This run uses the IHP SG13G2 PDK with a modified .lib file. The gates' delay, capacitance and power values were changed, so the results differ from those of the original IHP SG13G2. The other PDK files (.lef, .gds, wire RC) are unchanged.

$ cat config.mk
export PLATFORM = ihp-sg13g2
export DESIGN_NAME = multi_ch_threshold_blinker_flat
export DESIGN_NICKNAME = d
export VERILOG_FILES = /design/src/rtl/multi_ch_threshold_blinker_pkg.sv /design/src/rtl/multi_ch_threshold_blinker_if.sv /design/src/rtl/multi_ch_threshold_blinker_channel.sv /design/src/rtl/multi_ch_threshold_blinker.sv /design/src/flat_wrapper.sv
export SDC_FILE = /design/constraint.sdc
export NUM_CORES = 1
export LEC_CHECK = 0
export BUFFER_PORTS_ARGS = -buffer_cell sg13g2_buf_2
export CAP_MARGIN = 20
export CORE_ASPECT_RATIO = 1.5
export CORE_UTILIZATION = 60
export CTS_CLUSTER_DIAMETER = 150
export DETAILED_ROUTE_END_ITERATION = 12
export HOLD_SLACK_MARGIN = 0.02
export LIB_FILES = /design/modified/sg13g2_stdcell_typ_1p20V_25C.lib
export PLACE_DENSITY = 0.86
export SLEW_MARGIN = 5
export SYNTH_ARGS = -nofsm -noshare
export SYNTH_HDL_FRONTEND = slang
export SYNTH_SLANG_ARGS = --single-unit
$ cat constraint.sdc
create_clock -name clk -period 3.1 [get_ports clk]
set_clock_uncertainty 0.05 [all_clocks]
set_input_delay 0.155 -clock clk [delete_from_list [all_inputs] [get_ports clk]]
set_output_delay 0.155 -clock clk [all_outputs]
set_load 0.01 [all_outputs]
$ cat src/rtl/multi_ch_threshold_blinker_pkg.sv
// Purpose: shared state encoding and default sizing for the threshold blinker.
// Latency: n/a (types and constants only).
// Backpressure: n/a (no flow control; samples are consumed every valid cycle).
package multi_ch_blink_pkg;

  typedef enum logic [1:0] {
    IDLE      = 2'b00,
    BLINK_ON  = 2'b01,
    BLINK_OFF = 2'b10
  } blink_state_t;

  localparam int DEF_NUM_CH = 4;
  localparam int DEF_DATA_W = 12;
  localparam int DEF_CNT_W  = 24;

  // Channel index width; a single channel still gets a 1-bit index.
  function automatic int ch_w(input int n);
    return (n > 1) ? $clog2(n) : 1;
  endfunction

endpackage

$ cat src/rtl/multi_ch_threshold_blinker_if.sv
// Purpose: ADC sample bus (valid, channel index, data) shared by producer and blinker.
// Latency: n/a (wires only).
// Backpressure: none; every cycle with adc_data_valid high carries one sample.
interface multi_ch_threshold_blinker_if #(
  parameter int NUM_CH = multi_ch_blink_pkg::DEF_NUM_CH,
  parameter int DATA_W = multi_ch_blink_pkg::DEF_DATA_W
);
  localparam int CH_W = multi_ch_blink_pkg::ch_w(NUM_CH);

  logic              adc_data_valid;
  logic [CH_W-1:0]   adc_ch;
  logic [DATA_W-1:0] adc_data;

  modport master (output adc_data_valid, output adc_ch, output adc_data);
  modport slave  (input  adc_data_valid, input  adc_ch, input  adc_data);
endinterface

$ cat src/rtl/multi_ch_threshold_blinker_channel.sv
// Purpose: one channel's IDLE/BLINK_ON/BLINK_OFF FSM with phase counter (sticky when BLINK_LATCH_EN).
// Latency: qualified sample at edge N drives led/alarm from the state registered at edge N.
// Backpressure: none; a decision is taken every cycle.
module blink_channel
  import multi_ch_blink_pkg::*;
#(
  parameter int CNT_W = DEF_CNT_W
) (
  input  logic             clk,
  input  logic             reset,
  input  logic             smp_vld,   // qualified sample for this channel
  input  logic             smp_hi,    // sample > thresh_hi
  input  logic             smp_lo,    // sample < thresh_lo
  input  logic             clear,
  input  logic [CNT_W-1:0] eff_half,  // phase length, never zero
  output logic             led,
  output logic             alarm
);

  blink_state_t     state_q, state_d;
  logic [CNT_W-1:0] cnt_q, cnt_d;
  logic             enter, leave, phase_end;

  // State and phase counter registers, asynchronously cleared.
  always_ff @(posedge clk or posedge reset) begin
    if (reset) begin
      state_q <= IDLE;
      cnt_q   <= '0;
    end else begin
      state_q <= state_d;
      cnt_q   <= cnt_d;
    end
  end

  // Next-state: entry on high sample, clear/hysteresis exit, phase toggling.
  always_comb begin
    state_d = state_q;
    cnt_d   = cnt_q;
    enter   = smp_vld && smp_hi;
`ifdef BLINK_LATCH_EN
    leave   = 1'b0;
`else
    leave   = smp_vld && smp_lo && !smp_hi;
`endif
    // >= so a shortened blink_half ends an over-long phase immediately.
    phase_end = (cnt_q >= (eff_half - CNT_W'(1)));
    case (state_q)
      IDLE: begin
        cnt_d = '0;
        if (enter) state_d = BLINK_ON;
      end
      BLINK_ON, BLINK_OFF: begin
        if ((clear && !enter) || leave) begin
          state_d = IDLE;
          cnt_d   = '0;
        end else if (phase_end) begin
          state_d = (state_q == BLINK_ON) ? BLINK_OFF : BLINK_ON;
          cnt_d   = '0;
        end else begin
          cnt_d = cnt_q + CNT_W'(1);
        end
      end
      default: begin
        state_d = IDLE;
        cnt_d   = '0;
      end
    endcase
  end

  // Outputs are pure decodes of the registered state.
  always_comb begin
    led   = (state_q == BLINK_ON);
    alarm = (state_q != IDLE);
  end

endmodule

$ cat src/rtl/multi_ch_threshold_blinker.sv
// Purpose: NUM_CH threshold alarms with blinking LEDs; sample decode + any_alarm (BLINK_LATCH_EN = sticky alarms).
// Latency: sample at edge N shows on led/alarm right after edge N; any_alarm same cycle as alarm.
// Backpressure: none; the blinker accepts a sample on every valid cycle.
module multi_ch_threshold_blinker
  import multi_ch_blink_pkg::*;
#(
  parameter int NUM_CH = DEF_NUM_CH,
  parameter int DATA_W = DEF_DATA_W,
  parameter int CNT_W  = DEF_CNT_W
) (
  input  logic                             clk,
  input  logic                             reset,
  multi_ch_threshold_blinker_if.slave      adc,
  input  logic [DATA_W-1:0]                thresh_hi,
  input  logic [DATA_W-1:0]                thresh_lo,
  input  logic [CNT_W-1:0]                 blink_half,
  input  logic [NUM_CH-1:0]                clear,
  output logic [NUM_CH-1:0]                led,
  output logic [NUM_CH-1:0]                alarm,
  output logic                             any_alarm
);

  localparam int CH_W = ch_w(NUM_CH);

  logic             smp_hi, smp_lo;
  logic [CNT_W-1:0] eff_half;

  // Threshold compares and phase length are shared by all channels.
  always_comb begin
    smp_hi   = (adc.adc_data > thresh_hi);
    smp_lo   = (adc.adc_data < thresh_lo);
    eff_half = (blink_half == '0) ? CNT_W'(1) : blink_half;
  end

  // Out-of-range channel indices match no instance and are dropped.
  for (genvar k = 0; k < NUM_CH; k++) begin : g_ch
    blink_channel #(.CNT_W(CNT_W)) u_ch (
      .clk      (clk),
      .reset    (reset),
      .smp_vld  (adc.adc_data_valid && (adc.adc_ch == CH_W'(k))),
      .smp_hi   (smp_hi),
      .smp_lo   (smp_lo),
      .clear    (clear[k]),
      .eff_half (eff_half),
      .led      (led[k]),
      .alarm    (alarm[k])
    );
  end

  // Summary flag, decoded from the registered per-channel alarms.
  always_comb begin
    any_alarm = |alarm;
  end

endmodule

$ cat src/flat_wrapper.sv
// flat-port wrapper written by rule: the top's interface ports become plain ports
module multi_ch_threshold_blinker_flat import multi_ch_blink_pkg::*;
#(
  parameter int NUM_CH = DEF_NUM_CH,
  parameter int DATA_W = DEF_DATA_W,
  parameter int CNT_W  = DEF_CNT_W
)
  (clk, reset, thresh_hi, thresh_lo, blink_half, clear, led, alarm, any_alarm, adc_adc_data_valid, adc_adc_ch, adc_adc_data);
  multi_ch_threshold_blinker_if #(.NUM_CH(NUM_CH), .DATA_W(DATA_W)) adc_i ();
  input  logic clk;
  input  logic reset;
  input  logic [DATA_W-1:0] thresh_hi;
  input  logic [DATA_W-1:0] thresh_lo;
  input  logic [CNT_W-1:0] blink_half;
  input  logic [NUM_CH-1:0] clear;
  output logic [NUM_CH-1:0] led;
  output logic [NUM_CH-1:0] alarm;
  output logic any_alarm;
  input wire logic [$bits(adc_i.adc_data_valid)-1:0] adc_adc_data_valid;
  input wire logic [$bits(adc_i.adc_ch)-1:0] adc_adc_ch;
  input wire logic [$bits(adc_i.adc_data)-1:0] adc_adc_data;
  assign adc_i.adc_data_valid = adc_adc_data_valid;
  assign adc_i.adc_ch = adc_adc_ch;
  assign adc_i.adc_data = adc_adc_data;
  multi_ch_threshold_blinker #(.NUM_CH(NUM_CH), .DATA_W(DATA_W), .CNT_W(CNT_W)) u_core (.clk(clk), .reset(reset), .adc(adc_i), .thresh_hi(thresh_hi), .thresh_lo(thresh_lo), .blink_half(blink_half), .clear(clear), .led(led), .alarm(alarm), .any_alarm(any_alarm));
endmodule
$ cat ihp-sg13g2_excerpts/config.mk
# Excerpt of ihp-sg13g2/config.mk
# A value set with ?= is a default, which the design's own settings replace.
export DONT_USE_CELLS += \
sg13g2_lgcp_1 \
sg13g2_sighold \
sg13g2_slgcp_1 \
sg13g2_dfrbp_2
export MIN_ROUTING_LAYER    ?= Metal2
export MAX_ROUTING_LAYER    ?= Metal5
$ cat ihp-sg13g2_excerpts/tech.lef
# Excerpt of ihp-sg13g2/lef/sg13g2_tech.lef
LAYER Metal1
  TYPE ROUTING ;
  DIRECTION HORIZONTAL ;
  PITCH 0.42 ;
  WIDTH 0.16 ;
END Metal1
LAYER Metal2
  TYPE ROUTING ;
  DIRECTION VERTICAL ;
  PITCH 0.48 ;
  WIDTH 0.20 ;
END Metal2
LAYER Metal3
  TYPE ROUTING ;
  DIRECTION HORIZONTAL ;
  PITCH 0.42 ;
  WIDTH 0.20 ;
END Metal3
LAYER Metal4
  TYPE ROUTING ;
  DIRECTION VERTICAL ;
  PITCH 0.48 ;
  WIDTH 0.20 ;
END Metal4
LAYER Metal5
  TYPE ROUTING ;
  DIRECTION HORIZONTAL ;
  PITCH 0.42 ;
  WIDTH 0.20 ;
END Metal5
# Excerpt of ihp-sg13g2/lef/sg13g2_stdcell.lef
SITE CoreSite
  CLASS CORE ;
  SIZE 0.48 BY 3.78 ;
END CoreSite
$ cat ihp-sg13g2_excerpts/setRC.tcl
# Excerpt of ihp-sg13g2/setRC.tcl
# kohm/um and pF/um, for estimates until the routed wires are extracted.
set_layer_rc -layer Metal2 -resistance 2.53519E-03 -capacitance 1.69121E-04
set_layer_rc -layer Metal3 -resistance 1.54329E-03 -capacitance 1.82832E-04
set_layer_rc -layer Metal4 -resistance 6.31424E-04 -capacitance 1.66454E-04
set_layer_rc -layer Metal5 -resistance 6.84051E-04 -capacitance 8.57431E-05
set_wire_rc -signal -resistance 2.07259E-03 -capacitance 1.73072E-04
set_wire_rc -clock -resistance 2.48603E-03 -capacitance 1.44812E-04
$ cat ihp-sg13g2_excerpts/modified/cells.lib
/* modified .lib: these are not the original PDK's values */
/* Excerpt of the modified library that the flow read. It holds, for a selection of cell families,
   the type with the most total area after synthesis of the first run. It also covers part of the
   worst setup path after layout of the first run. Some of that path's arcs have their delay table,
   with only the index points near the path's slews and loads. Of an arc's conditions, only those
   that set its delay on the path are kept. Further tables are examples, with their first few index
   points only. Other cells, attributes and tables are omitted. */
/* /design/modified/sg13g2_stdcell_typ_1p20V_25C.lib (modified) */
library (sg13g2_stdcell_typ_1p20V_25C) {
  delay_model : table_lookup;
  capacitive_load_unit (1,pf);
  leakage_power_unit : "1pW";
  time_unit : "1ns";
  voltage_unit : "1V";
  nom_voltage : 1.2;
  power_lut_template (POWER_7x7ds1) {
    variable_1 : input_transition_time;
    variable_2 : total_output_net_capacitance;
  }
  lu_table_template (TIMING_DELAY_7x7ds1) {
    variable_1 : input_net_transition;
    variable_2 : total_output_net_capacitance;
  }
  power_lut_template (passive_POWER_7x1ds1) {
    variable_1 : input_transition_time;
  }
  cell (sg13g2_a21o_1) {
    area : 12.7008;
    pin (X) {
      direction : "output";
      function : "((A1*A2)+B1)";
      max_capacitance : 0.3;
      timing () {
        related_pin : "A2";
        timing_sense : positive_unate;
        timing_type : combinational;
        when : "!B1";
        cell_rise (TIMING_DELAY_7x7ds1) {
          index_1 ("0.0966, 0.174, 0.3294, 0.6408");
          index_2 ("0.001, 0.0234, 0.039");
          values ( \
            "0.128523, 0.205925, 0.253778", \
            "0.154966, 0.233562, 0.281495", \
            "0.194859, 0.275602, 0.323528", \
            "0.252962, 0.339312, 0.387588" \
          );
        }
      }
    }
    pin (A1) {
      direction : "input";
      capacitance : 0.00263605;
    }
    pin (A2) {
      direction : "input";
      capacitance : 0.00272312;
    }
    pin (B1) {
      direction : "input";
      capacitance : 0.00255268;
    }
  }
  cell (sg13g2_a21oi_1) {
    area : 9.072;
    cell_leakage_power : 89.2921;
    pin (Y) {
      direction : "output";
      function : "!((A1*A2)+B1)";
      max_capacitance : 0.3;
    }
    pin (A1) {
      direction : "input";
      capacitance : 0.0029235;
    }
    pin (A2) {
      direction : "input";
      capacitance : 0.00295801;
    }
    pin (B1) {
      direction : "input";
      capacitance : 0.00279194;
    }
  }
  cell (sg13g2_and2_1) {
    area : 9.072;
    cell_leakage_power : 170.636;
    pin (X) {
      direction : "output";
      function : "(A*B)";
      max_capacitance : 0.3;
      timing () {
        related_pin : "A";
        timing_sense : positive_unate;
        timing_type : combinational;
        cell_rise (TIMING_DELAY_7x7ds1) {
          index_1 ("0.0186, 0.0966");
          index_2 ("0.001, 0.0234");
          values ( \
            "0.0609937, 0.124275", \
            "0.0906082, 0.154785" \
          );
        }
      }
    }
    pin (A) {
      direction : "input";
      capacitance : 0.00320363;
    }
    pin (B) {
      direction : "input";
      capacitance : 0.00319551;
    }
  }
  cell (sg13g2_buf_1) {
    area : 7.2576;
    cell_leakage_power : 119.142;
    pin (X) {
      direction : "output";
      function : "A";
      max_capacitance : 0.3;
    }
    pin (A) {
      direction : "input";
      capacitance : 0.00248973;
    }
  }
  cell (sg13g2_buf_2) {
    area : 9.072;
    pin (X) {
      direction : "output";
      function : "A";
      max_capacitance : 0.6;
      timing () {
        related_pin : "A";
        timing_sense : positive_unate;
        timing_type : combinational;
        cell_fall (TIMING_DELAY_7x7ds1) {
          index_1 ("0.0186, 0.0966");
          index_2 ("0.001, 0.0468");
          values ( \
            "0.065321, 0.131148", \
            "0.104142, 0.171359" \
          );
        }
      }
    }
    pin (A) {
      direction : "input";
      capacitance : 0.00288119;
    }
  }
  cell (sg13g2_dfrbpq_1) {
    area : 48.9888;
    cell_leakage_power : 643.25;
    pin (Q) {
      direction : "output";
      function : "IQ";
      max_capacitance : 0.3;
      timing () {
        related_pin : "CLK";
        timing_sense : non_unate;
        timing_type : rising_edge;
        cell_rise (TIMING_DELAY_7x7ds1) {
          index_1 ("0.0186, 0.0966");
          index_2 ("0.001, 0.0234");
          values ( \
            "0.193827, 0.274729", \
            "0.240415, 0.32203" \
          );
        }
      }
    }
    pin (CLK) {
      direction : "input";
      capacitance : 0.00362828;
      internal_power () {
        rise_power (passive_POWER_7x1ds1) {
          index_1 ("0.0186, 0.0966, 0.174");
          values ( \
            "0.0141399, 0.0136454, 0.0136792" \
          );
        }
      }
    }
    pin (D) {
      direction : "input";
      capacitance : 0.0018597;
    }
    pin (RESET_B) {
      direction : "input";
      capacitance : 0.00666352;
    }
    ff (IQ,IQN) {
      clear : "RESET_B'";
      clocked_on : "CLK";
      next_state : "D";
    }
  }
  cell (sg13g2_inv_1) {
    area : 5.4432;
    cell_leakage_power : 40.322;
    pin (Y) {
      direction : "output";
      function : "!(A)";
      max_capacitance : 0.3;
      timing () {
        related_pin : "A";
        timing_sense : negative_unate;
        timing_type : combinational;
        cell_rise (TIMING_DELAY_7x7ds1) {
          index_1 ("0.0186, 0.0966, 0.174");
          index_2 ("0.001, 0.0234");
          values ( \
            "0.0203591, 0.0840479", \
            "0.0394351, 0.126105", \
            "0.0489647, 0.15942" \
          );
        }
      }
    }
    pin (A) {
      direction : "input";
      capacitance : 0.0040431;
    }
  }
  cell (sg13g2_mux2_1) {
    area : 18.144;
    cell_leakage_power : 187.218;
    pin (X) {
      direction : "output";
      function : "(!S*A0)+(S*A1)";
      max_capacitance : 0.3;
      timing () {
        related_pin : "S";
        timing_sense : negative_unate;
        timing_type : combinational;
        when : "(A0 * !A1)";
        cell_fall (TIMING_DELAY_7x7ds1) {
          index_1 ("0.0966, 0.174");
          index_2 ("0.001, 0.0234");
          values ( \
            "0.233909, 0.323676", \
            "0.262842, 0.352448" \
          );
        }
      }
    }
    pin (A0) {
      direction : "input";
      capacitance : 0.00258591;
    }
    pin (A1) {
      direction : "input";
      capacitance : 0.00268269;
    }
    pin (S) {
      direction : "input";
      capacitance : 0.00469679;
    }
  }
  cell (sg13g2_nand2_1) {
    area : 7.2576;
    cell_leakage_power : 56.0595;
    pin (Y) {
      direction : "output";
      function : "!(A*B)";
      max_capacitance : 0.3;
    }
    pin (A) {
      direction : "input";
      capacitance : 0.00265506;
    }
    pin (B) {
      direction : "input";
      capacitance : 0.00273987;
    }
  }
  cell (sg13g2_nand4_1) {
    area : 10.8864;
    pin (Y) {
      direction : "output";
      function : "!(A*B*C*D)";
      max_capacitance : 0.3;
      timing () {
        related_pin : "C";
        timing_sense : negative_unate;
        timing_type : combinational;
        cell_fall (TIMING_DELAY_7x7ds1) {
          index_1 ("0.0966, 0.174, 0.3294");
          index_2 ("0.001, 0.0234, 0.039");
          values ( \
            "0.0901624, 0.246908, 0.352622", \
            "0.105576, 0.269326, 0.375638", \
            "0.128344, 0.309592, 0.419298" \
          );
        }
      }
    }
    pin (A) {
      direction : "input";
      capacitance : 0.00264135;
    }
    pin (B) {
      direction : "input";
      capacitance : 0.00276951;
    }
    pin (C) {
      direction : "input";
      capacitance : 0.00278674;
    }
    pin (D) {
      direction : "input";
      capacitance : 0.00275939;
    }
  }
  cell (sg13g2_nor2_1) {
    area : 7.2576;
    cell_leakage_power : 55.5587;
    pin (Y) {
      direction : "output";
      function : "!(A+B)";
      max_capacitance : 0.3;
      internal_power () {
        related_pin : "B";
        rise_power (POWER_7x7ds1) {
          index_1 ("0.0186, 0.0966");
          index_2 ("0.001, 0.0234, 0.039");
          values ( \
            "0.00349966, 0.00415423, 0.00415816", \
            "0.00336897, 0.00375739, 0.00381304" \
          );
        }
      }
    }
    pin (A) {
      direction : "input";
      capacitance : 0.00349678;
    }
    pin (B) {
      direction : "input";
      capacitance : 0.00335692;
    }
  }
  cell (sg13g2_nor4_2) {
    area : 21.7728;
    pin (Y) {
      direction : "output";
      function : "!(A+B+C+D)";
      max_capacitance : 0.6;
      timing () {
        related_pin : "D";
        timing_sense : negative_unate;
        timing_type : combinational;
        cell_rise (TIMING_DELAY_7x7ds1) {
          index_1 ("0.0966, 0.174, 0.3294");
          index_2 ("0.001, 0.0468, 0.078");
          values ( \
            "0.0882679, 0.372842, 0.561975", \
            "0.106498, 0.400693, 0.589643", \
            "0.131997, 0.459398, 0.64947" \
          );
        }
      }
    }
    pin (A) {
      direction : "input";
      capacitance : 0.00662271;
    }
    pin (B) {
      direction : "input";
      capacitance : 0.00657473;
    }
    pin (C) {
      direction : "input";
      capacitance : 0.00652287;
    }
    pin (D) {
      direction : "input";
      capacitance : 0.00636407;
    }
  }
  cell (sg13g2_o21ai_1) {
    area : 9.072;
    cell_leakage_power : 150.702;
    pin (Y) {
      direction : "output";
      function : "!((A1+A2)*B1)";
      max_capacitance : 0.3;
      timing () {
        related_pin : "B1";
        timing_sense : negative_unate;
        timing_type : combinational;
        when : "(!A1 * A2)";
        cell_fall (TIMING_DELAY_7x7ds1) {
          index_1 ("0.0186, 0.0966, 0.174");
          index_2 ("0.001, 0.0234, 0.039");
          values ( \
            "0.0271739, 0.111625, 0.16882", \
            "0.0456736, 0.146765, 0.204821", \
            "0.0554973, 0.176806, 0.238799" \
          );
        }
      }
    }
    pin (A1) {
      direction : "input";
      capacitance : 0.00323669;
    }
    pin (A2) {
      direction : "input";
      capacitance : 0.00320698;
    }
    pin (B1) {
      direction : "input";
      capacitance : 0.00308124;
    }
  }
  cell (sg13g2_or2_1) {
    area : 9.072;
    cell_leakage_power : 89.6181;
    pin (X) {
      direction : "output";
      function : "(A+B)";
      max_capacitance : 0.3;
    }
    pin (A) {
      direction : "input";
      capacitance : 0.002765;
    }
    pin (B) {
      direction : "input";
      capacitance : 0.00257277;
    }
  }
  cell (sg13g2_or3_1) {
    area : 12.7008;
    pin (X) {
      direction : "output";
      function : "(A+B+C)";
      max_capacitance : 0.3;
      timing () {
        related_pin : "A";
        timing_sense : positive_unate;
        timing_type : combinational;
        cell_rise (TIMING_DELAY_7x7ds1) {
          index_1 ("0.0966, 0.174, 0.3294, 0.6408");
          index_2 ("0.001, 0.0234");
          values ( \
            "0.141292, 0.232459", \
            "0.17854, 0.27117", \
            "0.233222, 0.329298", \
            "0.310573, 0.415535" \
          );
        }
      }
    }
    pin (A) {
      direction : "input";
      capacitance : 0.00290554;
    }
    pin (B) {
      direction : "input";
      capacitance : 0.00283095;
    }
    pin (C) {
      direction : "input";
      capacitance : 0.00269145;
    }
  }
  cell (sg13g2_xnor2_1) {
    area : 14.5152;
    cell_leakage_power : 192.819;
    pin (Y) {
      direction : "output";
      function : "!(A^B)";
      max_capacitance : 0.3;
      timing () {
        related_pin : "A";
        timing_sense : non_unate;
        timing_type : combinational;
        cell_rise (TIMING_DELAY_7x7ds1) {
          index_1 ("0.0186, 0.0966");
          index_2 ("0.001, 0.0234, 0.039");
          values ( \
            "0.083226, 0.285215, 0.422811", \
            "0.125365, 0.334432, 0.472585" \
          );
        }
      }
      internal_power () {
        related_pin : "B";
        rise_power (POWER_7x7ds1) {
          index_1 ("0.0186, 0.0966");
          index_2 ("0.001, 0.0234, 0.039");
          values ( \
            "0.00835239, 0.00831768, 0.00812819", \
            "0.00799834, 0.00816388, 0.00812365" \
          );
        }
      }
    }
    pin (A) {
      direction : "input";
      capacitance : 0.00742076;
    }
    pin (B) {
      direction : "input";
      capacitance : 0.00671657;
    }
  }
}
# results with the modified .lib
# The excerpt's cells in the synthesized netlist of the first run
# synth_cell_usage
cell_type	count	area_um2
dfrbpq_1	104	5094.8
nor2_1	182	1320.9
xnor2_1	85	1233.8
o21ai_1	98	889.1
a21oi_1	73	662.3
nand2_1	85	616.9
buf_1	70	508.0
inv_1	65	353.8
a21o_1	22	279.4
nand4_1	23	250.4
and2_1	26	235.9
buf_2	25	226.8
or2_1	18	163.3
nor4_2	7	152.4
mux2_1	7	127.0
or3_1	6	76.2
other types (14)	304	3438.9
total	1200	15629.8

# Worst setup path after layout of the first run, arc by arc
# Extracted parasitics: loads include the wires, and delays are computed at the effective capacitance, not at the whole load.
# layout_launch
path_kind	input to register
input_arrival_ns	0.1550
# layout_path_arcs
cell_type	pins	edge_in_out	wire_delay_in_ns	input_slew_ns	fanout	load_pF	arc_delay_ns	t_out_ns
buf_2	A -> X	fall -> fall	0.0000	0.0001	7	0.0320	0.0999	0.2549
nor4_2	B -> Y	fall -> rise	0.0008	0.0647	5	0.0306	0.3052	0.5608
nand4_1	C -> Y	rise -> fall	0.0010	0.3104	2	0.0144	0.2325	0.7944
nor4_2	D -> Y	fall -> rise	0.0003	0.1788	6	0.0422	0.3728	1.1674
buf_2	A -> X	rise -> rise	0.0006	0.4118	8	0.0445	0.2575	1.4255
a21oi_1	A2 -> Y	rise -> fall	0.0008	0.1142	1	0.0054	0.1065	1.5329
a21o_1	B1 -> X	fall -> fall	0.0001	0.0739	1	0.0111	0.1551	1.6881
a221oi_1	A2 -> Y	fall -> rise	0.0002	0.0558	2	0.0113	0.2451	1.9334
a21o_1	A2 -> X	rise -> rise	0.0002	0.2209	1	0.0043	0.1787	2.1122
o21ai_1	B1 -> Y	rise -> fall	0.0000	0.0396	1	0.0037	0.0428	2.1551
a221oi_1	A2 -> Y	fall -> rise	0.0000	0.0515	1	0.0078	0.2098	2.3649
or3_1	A -> X	rise -> rise	0.0001	0.1790	3	0.0124	0.2275	2.5926
buf_1	A -> X	rise -> rise	0.0001	0.0840	6	0.0370	0.1939	2.7865
mux2_1	S -> X	rise -> fall	0.0009	0.1670	1	0.0050	0.2762	3.0637
# layout_path_end
t_arrival_ns	3.0638
t_required_ns	3.2381
slack_ns	0.1744

# results with the modified .lib
==> results.sh, run 1 <==
export IMPL_max_cap_viol_count=0
export IMPL_clkLatencyLatePin_ps=340
export IMPL_crit_family="simple AND/OR/NAND/NOR gates"
export IMPL_hold_violations=0
export IMPL_globalRouteOverflowTotal=0
export IMPL_drc=0
export IMPL_dp_cells=1267
export IMPL_fin_crit_sh=0.944
export IMPL_metal3_length_mm=12.8
export IMPL_synth_top_area_frac=0.326
export IMPL_yosysSeqAreaShare=0.326
export IMPL_netlist_instances=1200
export IMPL_grt_pass1_vias=8046
export IMPL_cp_slowest_cell="nor4_2"
export IMPL_ys_types=30
export IMPL_synthToLayoutAreaGrowth_pct=8.45
export IMPL_drive_above_1_share=0.0851
export IMPL_rsz0062_at_grt="no"
export IMPL_clk_path_buf_depth=2
export IMPL_fp_row_count=51
export IMPL_htreeDepth=4
export IMPL_fp_dieW_um=167
export IMPL_syn_num_nets=1269
export IMPL_tightest_slew_ps=486
export IMPL_finalPower_mw=4.45
export IMPL_cp_required_ps=3240
export IMPL_dp_hpwl_mm=27.2
export IMPL_design_die_area_um2=38800
export IMPL_synth_commonest_cells="182 x nor2_1, 104 x dfrbpq_1, 98 x o21ai_1"
export IMPL_portBuffers=77
export IMPL_die_h_um=233
export IMPL_drt_wl_total_mm=33.7
export IMPL_ant_nets=0
export IMPL_peakVddDrop_mv=3.40
export IMPL_setup_tns_ps=0
export IMPL_grt_first_pass_wirelength_mm=52.3
export IMPL_r2r_slack_ps=290
export IMPL_synth_most_common_cell="nor2_1"
export IMPL_clock_sinks=104
export IMPL_postPlaceCellArea_um2=16200
export IMPL_netlist_area_um2=15600
export IMPL_final_max_slew_viol_count=0
export IMPL_fp_coreArea_um2=25400
export IMPL_io_pins=78
export IMPL_worst_path_max_fanout=8
export IMPL_r2r_end="u_core.g_ch[0].u_ch.cnt_q[23]$_DFF_PP0_"
export IMPL_routedWlPerCell_um=26.1
export IMPL_drt_first_pass_iters=5
export IMPL_synthFlopType="dfrbpq_1"
export IMPL_cts_made_buffers=17
export IMPL_tritoncts="built"
export IMPL_final_util=0.669
export IMPL_synthXorXnorAreaFrac=0.125
export IMPL_stdcell_area_um2=17000
export IMPL_status="complete, but fails checks"
export IMPL_grt_max_degree=17
export IMPL_worstSetupPathType="primary input to flop"
export IMPL_cts_hold_buf=0
export IMPL_fillCellCount=1291
export IMPL_cts_resized_gates=0
export IMPL_synth_area_leaders="dfrbpq_1 33%, nor2_1 8.5%, xnor2_1 7.9%"
export IMPL_r2r_worst_path_cells=11
export IMPL_hold_end="u_core.g_ch[3].u_ch.state_q[1]$_DFFE_PP0P_"
export IMPL_max_freq_mhz=342
export IMPL_hold_depth=4
export IMPL_nWellTaps=0
export IMPL_drt_initial_drc_count=839
export IMPL_syn_avg_cell_area_um2=13.0
export IMPL_vias_per_cell=6.87
export IMPL_cp_num_buf_inv=3
export IMPL_p_leak_nw=460
export IMPL_violations="fanout limit"
export IMPL_final_nets=1355
export IMPL_hold_path_startpoint="clear[3]"
export IMPL_wl_metal2_mm=16.8
export IMPL_startpoint_type="primary input"
export IMPL_crit_chain="buf_2 -> nor4_2 -> nand4_1 -> nor4_2 -> buf_2 -> a21oi_1 -> a21o_1 -> a221oi_1 -> a21o_1 -> o21ai_1 -> a221oi_1 -> or3_1 -> buf_1 -> mux2_1"
export IMPL_worstReg2RegStart="u_core.g_ch[0].u_ch.cnt_q[0]$_DFF_PP0_"
export IMPL_antenna_found_initial=0
export IMPL_place_congestion=0.623
export IMPL_slew_headroom=0.806
export IMPL_hp_class="primary input to flop"
export IMPL_ys_seq_elements=104
export IMPL_endpoint_kind="flop"
export IMPL_min_period_ps=2930
export IMPL_slowest_delay_ps=370
export IMPL_yosysTopAreaCell="dfrbpq_1"
export IMPL_wl_metal4_mm=4.01
export IMPL_diodes=0
export IMPL_setup_violations=0
export IMPL_routed_via_count=8879
export IMPL_grt_usage=0.116
export IMPL_cts_setup_buffers=0
export IMPL_worst_endpoint_arrival_ps=3060
export IMPL_synth_simple_area_share=0.305
export IMPL_synthMuxAreaShare=0.00813
export IMPL_synth_comb_area_leader="simple AND/OR/NAND/NOR gates"
export IMPL_layoutNonFillerInstCount=1292
export IMPL_powerDensity_nw_per_um2=262
export IMPL_synth_compound_area_frac=0.157
export IMPL_cts_clk_slew_worst_paths_ps=30
export IMPL_yosys_warnings=1
export IMPL_drv_fanout=1
export IMPL_start_util=0.617
export IMPL_cts_root_buf="buf_8"
## registers in the layout (all words and copies together) (netlist names)
| name | count |
|---|---|
| u_core.g_ch.u_ch.cnt_q | 96 |
| u_core.g_ch.u_ch.state_q | 8 |
## worst register-to-register path, stage by stage (launching register included)
cell	delay [ps]
dfrbpq_1	320
and4_1	240
nand4_1	220
nor3_1	350
nand3_1	170
or2_1	250
nor3_1	220
and2_1	190
and4_1	230
nand4_1	150
xor2_1	200
nor2_1	70
## area by class of cell
| cell class | instances | area [um^2] | area share |
|---|---|---|---|
| Clock inverter | 8 | 43.5 | 0.00257 |
| Timing Repair Buffer | 171 | 1400 | 0.0827 |
| Multi-Input combinational cell | 927 | 9310 | 0.549 |
| Clock buffer | 17 | 749 | 0.0442 |
| Sequential cell | 104 | 5090 | 0.301 |
| Inverter | 65 | 354 | 0.0209 |
## logic make-up after synthesis
kind of cell,after synthesis
and+or+nand+nor,541
buffers and inverters,169
DFF,104
muxes,7
AOI/OAI and AO/OA,244
xor gates and xnor gates,135
## metal layers
layer | share of wire | global-route usage | vias up
Metal5 | 0.0012 | 0 | -
Metal2 | 0.50 | 0.322 | 4010
Metal1 | - | - | 4303
Metal4 | 0.12 | 0.0149 | 9
Metal3 | 0.38 | 0.150 | 557
## report_power, final
| group | total [mW] | internal (mW) | switching [mW] |
|---|---|---|---|
| combinational | 0.355 | 0.167 | 0.188 |
| sequential | 2.34 | 2.33 | 0.00795 |
| clock | 1.75 | 1.29 | 0.460 |
| total | 4.45 | 3.79 | 0.656 |
## worst max path at each step
stage	from	to	slack (ps)	cells past startpoint
after floorplan	reset	u_core.g_ch[0].u_ch.cnt_q[0]$_DFF_PP0_	240	1
after global placement	blink_half[3]	u_core.g_ch[0].u_ch.state_q[0]$_DFFE_PP0P_	-20	14
after detailed placement	blink_half[3]	u_core.g_ch[0].u_ch.state_q[1]$_DFFE_PP0P_	-50	14
after CTS	u_core.g_ch[0].u_ch.cnt_q[0]$_DFF_PP0_	u_core.g_ch[0].u_ch.cnt_q[23]$_DFF_PP0_	280	11
after global routing	u_core.g_ch[0].u_ch.cnt_q[0]$_DFF_PP0_	u_core.g_ch[0].u_ch.cnt_q[23]$_DFF_PP0_	7	11
final	blink_half[3]	u_core.g_ch[0].u_ch.state_q[1]$_DFFE_PP0P_	170	14
## per-stage QoR
stage	hold WS [ps]	setup slack (ps)
3_5_place_dp	343	-45.4
2_1_floorplan	306	239
5_1_grt	72.8	6.83
6_report	90.0	174
3_3_place_gp	330	-16.8
4_1_cts	65.2	278
## cell usage in the layout, fill, tap and decap left out
cell and count:
nand2_1 85, dfrbpq_1 104, or4_1 4, nor2b_1 25, nor4_1 19, and4_1 16
buf_16 16, nor2_1 182, inv_1 73, a221oi_1 18, nand4_1 23, buf_8 1
buf_2 85, xor2_1 50, nand2b_1 38, and3_1 8, a21oi_1 73, or3_1 6
or2_1 18, o21ai_1 98, mux2_1 7, buf_4 1, nor3_1 27, nor4_2 7
buf_1 85, nand3_1 51, xnor2_1 85, and2_1 26, nand3b_1 6, a21o_1 22
a22oi_1 33
Note: power is estimated with default switching activity, not from simulation.
==> inputs of run 2 (changes only) <==
==> constraint.sdc (replaced) <==
create_clock -name clk -period 3.4 [get_ports clk]
set_clock_uncertainty 0.05 [all_clocks]
set_input_delay 0.17 -clock clk [delete_from_list [all_inputs] [get_ports clk]]
set_output_delay 0.17 -clock clk [all_outputs]
set_load 0.01 [all_outputs]
# results with the modified .lib
==> results.sh, run 2 (same netlist as run 1, synthesis figures left out) <==
export IMPL_status="complete, but fails checks"
export IMPL_violations="fanout limit"
export IMPL_design_die_area_um2=38800
export IMPL_die_h_um=233
export IMPL_globalRouteOverflowTotal=0
export IMPL_routed_via_count=8801
export IMPL_cts_setup_buffers=0
export IMPL_drt_first_pass_iters=4
export IMPL_p_comb_frac=0.079
export IMPL_synthToLayoutAreaGrowth_pct=8.39
export IMPL_fillCellCount=1267
export IMPL_largest_register="u_core.g_ch.u_ch.cnt_q"
export IMPL_worst_endpoint_arrival_ps=3040
export IMPL_setup_tns_ps=0
export IMPL_p_seq_frac=0.527
export IMPL_nWellTaps=0
export IMPL_place_congestion=0.625
export IMPL_endpoint_kind="flop"
export IMPL_final_max_slew_viol_count=0
export IMPL_slew_headroom=0.824
export IMPL_metal3_length_mm=12.9
export IMPL_drive_above_1_share=0.0814
export IMPL_io_pins=78
export IMPL_vias_per_cell=6.82
export IMPL_fp_dieW_um=167
export IMPL_antenna_found_initial=0
export IMPL_hp_class="primary input to flop"
export IMPL_powerDensity_nw_per_um2=239
export IMPL_hold_violations=0
export IMPL_swShare=0.147
export IMPL_p_leak_nw=462
export IMPL_drv_fanout=1
export IMPL_wl_metal2_mm=17.2
export IMPL_drt_wl_total_mm=33.1
export IMPL_portBuffers=77
export IMPL_final_common_cell="nor2_1"
export IMPL_reg_largest_list="u_core.g_ch.u_ch.cnt_q x96, u_core.g_ch.u_ch.state_q x8"
export IMPL_cts_root_buf="buf_8"
export IMPL_stdcell_area_um2=16900
export IMPL_grt_max_degree=17
export IMPL_setup_violations=0
export IMPL_switchingPower_uw=595
export IMPL_tightest_slew_ps=440
export IMPL_drt_initial_drc_count=691
export IMPL_cts_clk_slew_worst_paths_ps=30
export IMPL_cts_resized_gates=0
export IMPL_p_clk_frac=0.394
export IMPL_routedWlPerCell_um=25.6
export IMPL_cts_hold_buf=0
export IMPL_start_util=0.617
export IMPL_grt_pass1_vias=7998
export IMPL_peakVddDrop_mv=2.41
export IMPL_seq_area_um2=5090
export IMPL_max_cap_viol_count=0
export IMPL_diodes=0
export IMPL_startpoint_type="flop"
export IMPL_cts_made_buffers=17
export IMPL_tritoncts="built"
export IMPL_clock_sinks=104
export IMPL_clk_path_buf_depth=2
export IMPL_worstSetupPathType="flop to flop"
export IMPL_htreeDepth=4
export IMPL_ant_nets=0
export IMPL_fp_coreArea_um2=25400
export IMPL_clkLatencyLatePin_ps=340
export IMPL_rsz0062_at_grt="no"
export IMPL_min_period_ps=2920
export IMPL_worst_path_max_fanout=7
export IMPL_p_int_mw=3.46
export IMPL_fin_crit_sh=0.858
export IMPL_grt_usage=0.115
export IMPL_final_nets=1353
export IMPL_postPlaceCellArea_um2=16200
export IMPL_wl_metal4_mm=2.93
export IMPL_drc=0
export IMPL_max_freq_mhz=343
export IMPL_dp_hpwl_mm=26.7
export IMPL_largest_reg_flops=96
export IMPL_layout_common_cells="182 x nor2_1, 104 x dfrbpq_1, 98 x o21ai_1, 88 x buf_1"
export IMPL_multi_input_area_um2=9310
export IMPL_fp_row_count=51
export IMPL_grt_first_pass_wirelength_mm=52.1
export IMPL_cp_required_ps=3530
-- run 2: cell types whose count changed in the layout (fill, tap and decap cells not counted), sizes merged --
cell,previous run,this run
buf,188,186
-- run 2: worst paths after layout --
check,startpoint,to,slack [ps],depth (start not counted)
max in group asynchronous,reset,u_core.g_ch[0].u_ch.cnt_q[14]$_DFF_PP0_,2250,5
worst min register to register,u_core.g_ch[3].u_ch.state_q[0]$_DFFE_PP0P_,u_core.g_ch[3].u_ch.state_q[0]$_DFFE_PP0P_,350,2
worst max register to register,u_core.g_ch[3].u_ch.cnt_q[2]$_DFF_PP0_,u_core.g_ch[3].u_ch.cnt_q[22]$_DFF_PP0_,480,11
worst min-delay path,clear[3],u_core.g_ch[3].u_ch.state_q[0]$_DFFE_PP0P_,110,4
worst max-delay path,u_core.g_ch[3].u_ch.cnt_q[2]$_DFF_PP0_,u_core.g_ch[3].u_ch.cnt_q[22]$_DFF_PP0_,480,11
min in group asynchronous,reset,u_core.g_ch[1].u_ch.cnt_q[0]$_DFF_PP0_,320,3
-- run 2: stage by stage --
stage | utilization | hold WS (ps) | cells | setup slack, ps | power, mW
finish | 0.668 | 110 | 1290 | 484 | 4.05
global route | 0.668 | 110 | 1290 | 240 | 4.14
CTS | 0.668 | 67.1 | 1290 | 465 | 4.07
detailed placement | 0.637 | 337 | 1265 | 255 | 2.48
global placement | 0.637 | 331 | 1265 | 273 | 2.47
floorplan | - | 306 | 1200 | 524 | 2.38
-- run 2: per-layer routing --
layer | vias to the layer above | GRT usage | share of wire
Metal1 | 4297 | - | -
Metal2 | 4051 | 0.320 | 0.52
Metal3 | 446 | 0.152 | 0.39
Metal4 | 7 | 0.00949 | 0.089
Metal5 | - | 0 | 0.0010
-- run 2: critical path, cell delays in order, from the launching register on --
cell and delay, ps:
dfrbpq_1 310, and4_1 250, nand4_1 220, nor3_1 290
nand3_1 170, nor2_1 210, nand3_1 200, nor3_1 320
and4_1 300, nand4_1 150, xor2_1 200, nor2_1 80
-- run 2: power by group through the flow --
stage,registers (mW),logic (mW),clock network [mW]
4_1_cts,2.13,0.319,1.62
3_3_place_gp,2.16,0.314,0
3_5_place_dp,2.16,0.318,0
6_report,2.13,0.322,1.60
2_1_floorplan,2.17,0.217,0
5_1_grt,2.13,0.348,1.66
-- run 2: area by class of cell --
type	count	area share
Clock buffer	17	0.0442
Multi-Input combinational cell	927	0.549
Sequential cell	104	0.301
Clock inverter	8	0.00257
Inverter	65	0.0209
Timing Repair Buffer	169	0.0822
==> inputs of run 3 (changes only) <==
--- a/config.mk
+++ b/config.mk
@@ -8,12 +8,14 @@
 export BUFFER_PORTS_ARGS = -buffer_cell sg13g2_buf_2
 export CAP_MARGIN = 20
 export CORE_ASPECT_RATIO = 1.5
-export CORE_UTILIZATION = 60
+export CORE_UTILIZATION = 50
 export CTS_CLUSTER_DIAMETER = 150
 export DETAILED_ROUTE_END_ITERATION = 12
 export HOLD_SLACK_MARGIN = 0.02
 export LIB_FILES = /design/modified/sg13g2_stdcell_typ_1p20V_25C.lib
-export PLACE_DENSITY = 0.86
+export MAX_ROUTING_LAYER = Metal4
+export PLACE_DENSITY = 0.74
+export REMOVE_ABC_BUFFERS = 1
 export SLEW_MARGIN = 5
 export SYNTH_ARGS = -nofsm -noshare
 export SYNTH_HDL_FRONTEND = slang
# results with the modified .lib
==> results.sh, run 3 (same netlist as run 1, synthesis figures left out) <==
export IMPL_status="complete, but fails checks"
export IMPL_violations="fanout limit"
export IMPL_htreeDepth=4
export IMPL_peakVddDrop_mv=7.73
export IMPL_drv_fanout=1
export IMPL_min_period_ps=2970
export IMPL_antenna_found_initial=0
export IMPL_fp_coreArea_um2=30500
export IMPL_drive_above_1_share=0.0804
export IMPL_layoutNonFillerInstCount=1281
export IMPL_reg_largest_list="u_core.g_ch.u_ch.cnt_q x96, u_core.g_ch.u_ch.state_q x8"
export IMPL_layout_common_cells="182 x nor2_1, 104 x dfrbpq_1, 98 x o21ai_1, 85 x xnor2_1, 85 x nand2_1"
export IMPL_cts_clk_slew_worst_paths_ps=30
export IMPL_setup_tns_ps=0
export IMPL_hold_violations=0
export IMPL_r2r_worst_path_cells=11
export IMPL_diodes=0
export IMPL_clkLatencyLatePin_ps=340
export IMPL_dp_hpwl_mm=25.8
export IMPL_synthToLayoutAreaGrowth_pct=7.86
export IMPL_hold_path_startpoint="clear[1]"
export IMPL_drc=0
export IMPL_wl_metal2_mm=17.9
export IMPL_ant_nets=0
export IMPL_slew_headroom=0.792
export IMPL_tightest_slew_ps=522
export IMPL_max_cap_viol_count=0
export IMPL_clock_sinks=104
export IMPL_largest_register="u_core.g_ch.u_ch.cnt_q"
export IMPL_drt_first_pass_iters=4
export IMPL_cts_hold_buf=0
export IMPL_final_util=0.553
export IMPL_startpoint_type="primary input"
export IMPL_hp_class="primary input to flop"
export IMPL_grt_max_degree=17
export IMPL_p_leak_nw=653
export IMPL_final_nets=1344
export IMPL_setup_violations=0
export IMPL_design_die_area_um2=45100
export IMPL_cts_resized_gates=0
export IMPL_start_util=0.513
export IMPL_fillCellCount=1767
export IMPL_fp_row_count=56
export IMPL_hold_end="u_core.g_ch[1].u_ch.state_q[0]$_DFFE_PP0P_"
export IMPL_worst_endpoint_arrival_ps=3100
export IMPL_portBuffers=77
export IMPL_drt_wl_total_mm=31.9
export IMPL_grt_first_pass_wirelength_mm=50.9
export IMPL_vias_per_cell=6.47
export IMPL_grt_pass1_vias=8114
export IMPL_worstSetupPathType="primary input to flop"
export IMPL_r2r_slack_ps=680
export IMPL_worst_path_max_fanout=8
export IMPL_fin_crit_sh=0.873
export IMPL_hold_depth=5
export IMPL_fp_dieW_um=179
export IMPL_place_congestion=0.636
export IMPL_powerDensity_nw_per_um2=240
export IMPL_max_freq_mhz=337
export IMPL_worstReg2RegStart="u_core.g_ch[0].u_ch.cnt_q[0]$_DFF_PP0_"
export IMPL_cts_made_buffers=17
export IMPL_routedWlPerCell_um=24.9
export IMPL_multi_input_area_um2=9310
export IMPL_endpoint_kind="flop"
export IMPL_grt_usage=0.132
export IMPL_metal3_length_mm=12.2
export IMPL_die_h_um=252
export IMPL_clk_path_buf_depth=2
export IMPL_final_max_slew_viol_count=0
export IMPL_dp_cells=1256
export IMPL_cts_root_buf="buf_8"
export IMPL_cts_setup_buffers=0
export IMPL_routed_via_count=8290
export IMPL_wl_metal4_mm=1.84
export IMPL_nWellTaps=0
export IMPL_io_pins=78
export IMPL_rsz0062_at_grt="no"
export IMPL_largest_reg_flops=96
export IMPL_r2r_end="u_core.g_ch[0].u_ch.cnt_q[23]$_DFF_PP0_"
export IMPL_tritoncts="built"
export IMPL_cp_required_ps=3530
export IMPL_globalRouteOverflowTotal=0
export IMPL_final_common_cell="nor2_1"
export IMPL_seq_area_um2=5090
export IMPL_drt_initial_drc_count=597
run 3: power by group:
group	total [mW]	internal, mW	switching, mW
Clock	1.60	1.18	0.425
Combinational	0.316	0.150	0.166
Sequential	2.13	2.13	0.00749
Total	4.05	3.45	0.599
run 3: how the worst max path moves through the flow:
stage / startpoint / endpoint / slack [ps] / cells past startpoint
after detailed placement: blink_half[3] / u_core.g_ch[0].u_ch.cnt_q[2]$_DFF_PP0_ / 160 / 13
after global placement: blink_half[18] / u_core.g_ch[0].u_ch.cnt_q[3]$_DFF_PP0_ / 280 / 14
after floorplan: blink_half[8] / u_core.g_ch[0].u_ch.state_q[0]$_DFFE_PP0P_ / 120 / 11
after global routing: blink_half[3] / u_core.g_ch[0].u_ch.cnt_q[5]$_DFF_PP0_ / 190 / 13
final: blink_half[3] / u_core.g_ch[0].u_ch.cnt_q[5]$_DFF_PP0_ / 430 / 13
after CTS: blink_half[3] / u_core.g_ch[0].u_ch.cnt_q[5]$_DFF_PP0_ / 510 / 13
run 3: area by class of cell:
cell class,instances,area share
Multi-Input combinational cell,927,0.552
Sequential cell,104,0.302
Timing Repair Buffer,160,0.0777
Clock buffer,17,0.0444
Inverter,65,0.0210
Clock inverter,8,0.00258
run 3: layer usage:
metal | vias up | share of wire | GRT usage
Metal5 | - | 0 | -
Metal4 | 0 | 0.058 | 0.000688
Metal3 | 273 | 0.38 | 0.130
Metal2 | 3734 | 0.56 | 0.264
Metal1 | 4283 | - | -
run 3: metrics by stage:
| stage | hold WS [ps] | area [um^2] | worst slack [ps] | total power, mW |
|---|---|---|---|---|
| global placement | 333 | 16100 | 282 | 2.47 |
| detailed placement | 337 | 16100 | 159 | 2.47 |
| CTS | 87.2 | 16900 | 508 | 4.07 |
| finish | 115 | 16900 | 433 | 4.05 |
| floorplan | 309 | 14800 | 120 | 2.34 |
| global route | 115 | 16900 | 186 | 4.15 |
run 3: critical path, cell delays in order:
cell and delay [ps]:
buf_2 100, or4_1 390, nor2_1 330, nand3_1 320
a21oi_1 340, a22oi_1 150, a22oi_1 120, nand4_1 110
or3_1 220, a221oi_1 170, or3_1 330, buf_1 250
nor2_1 90
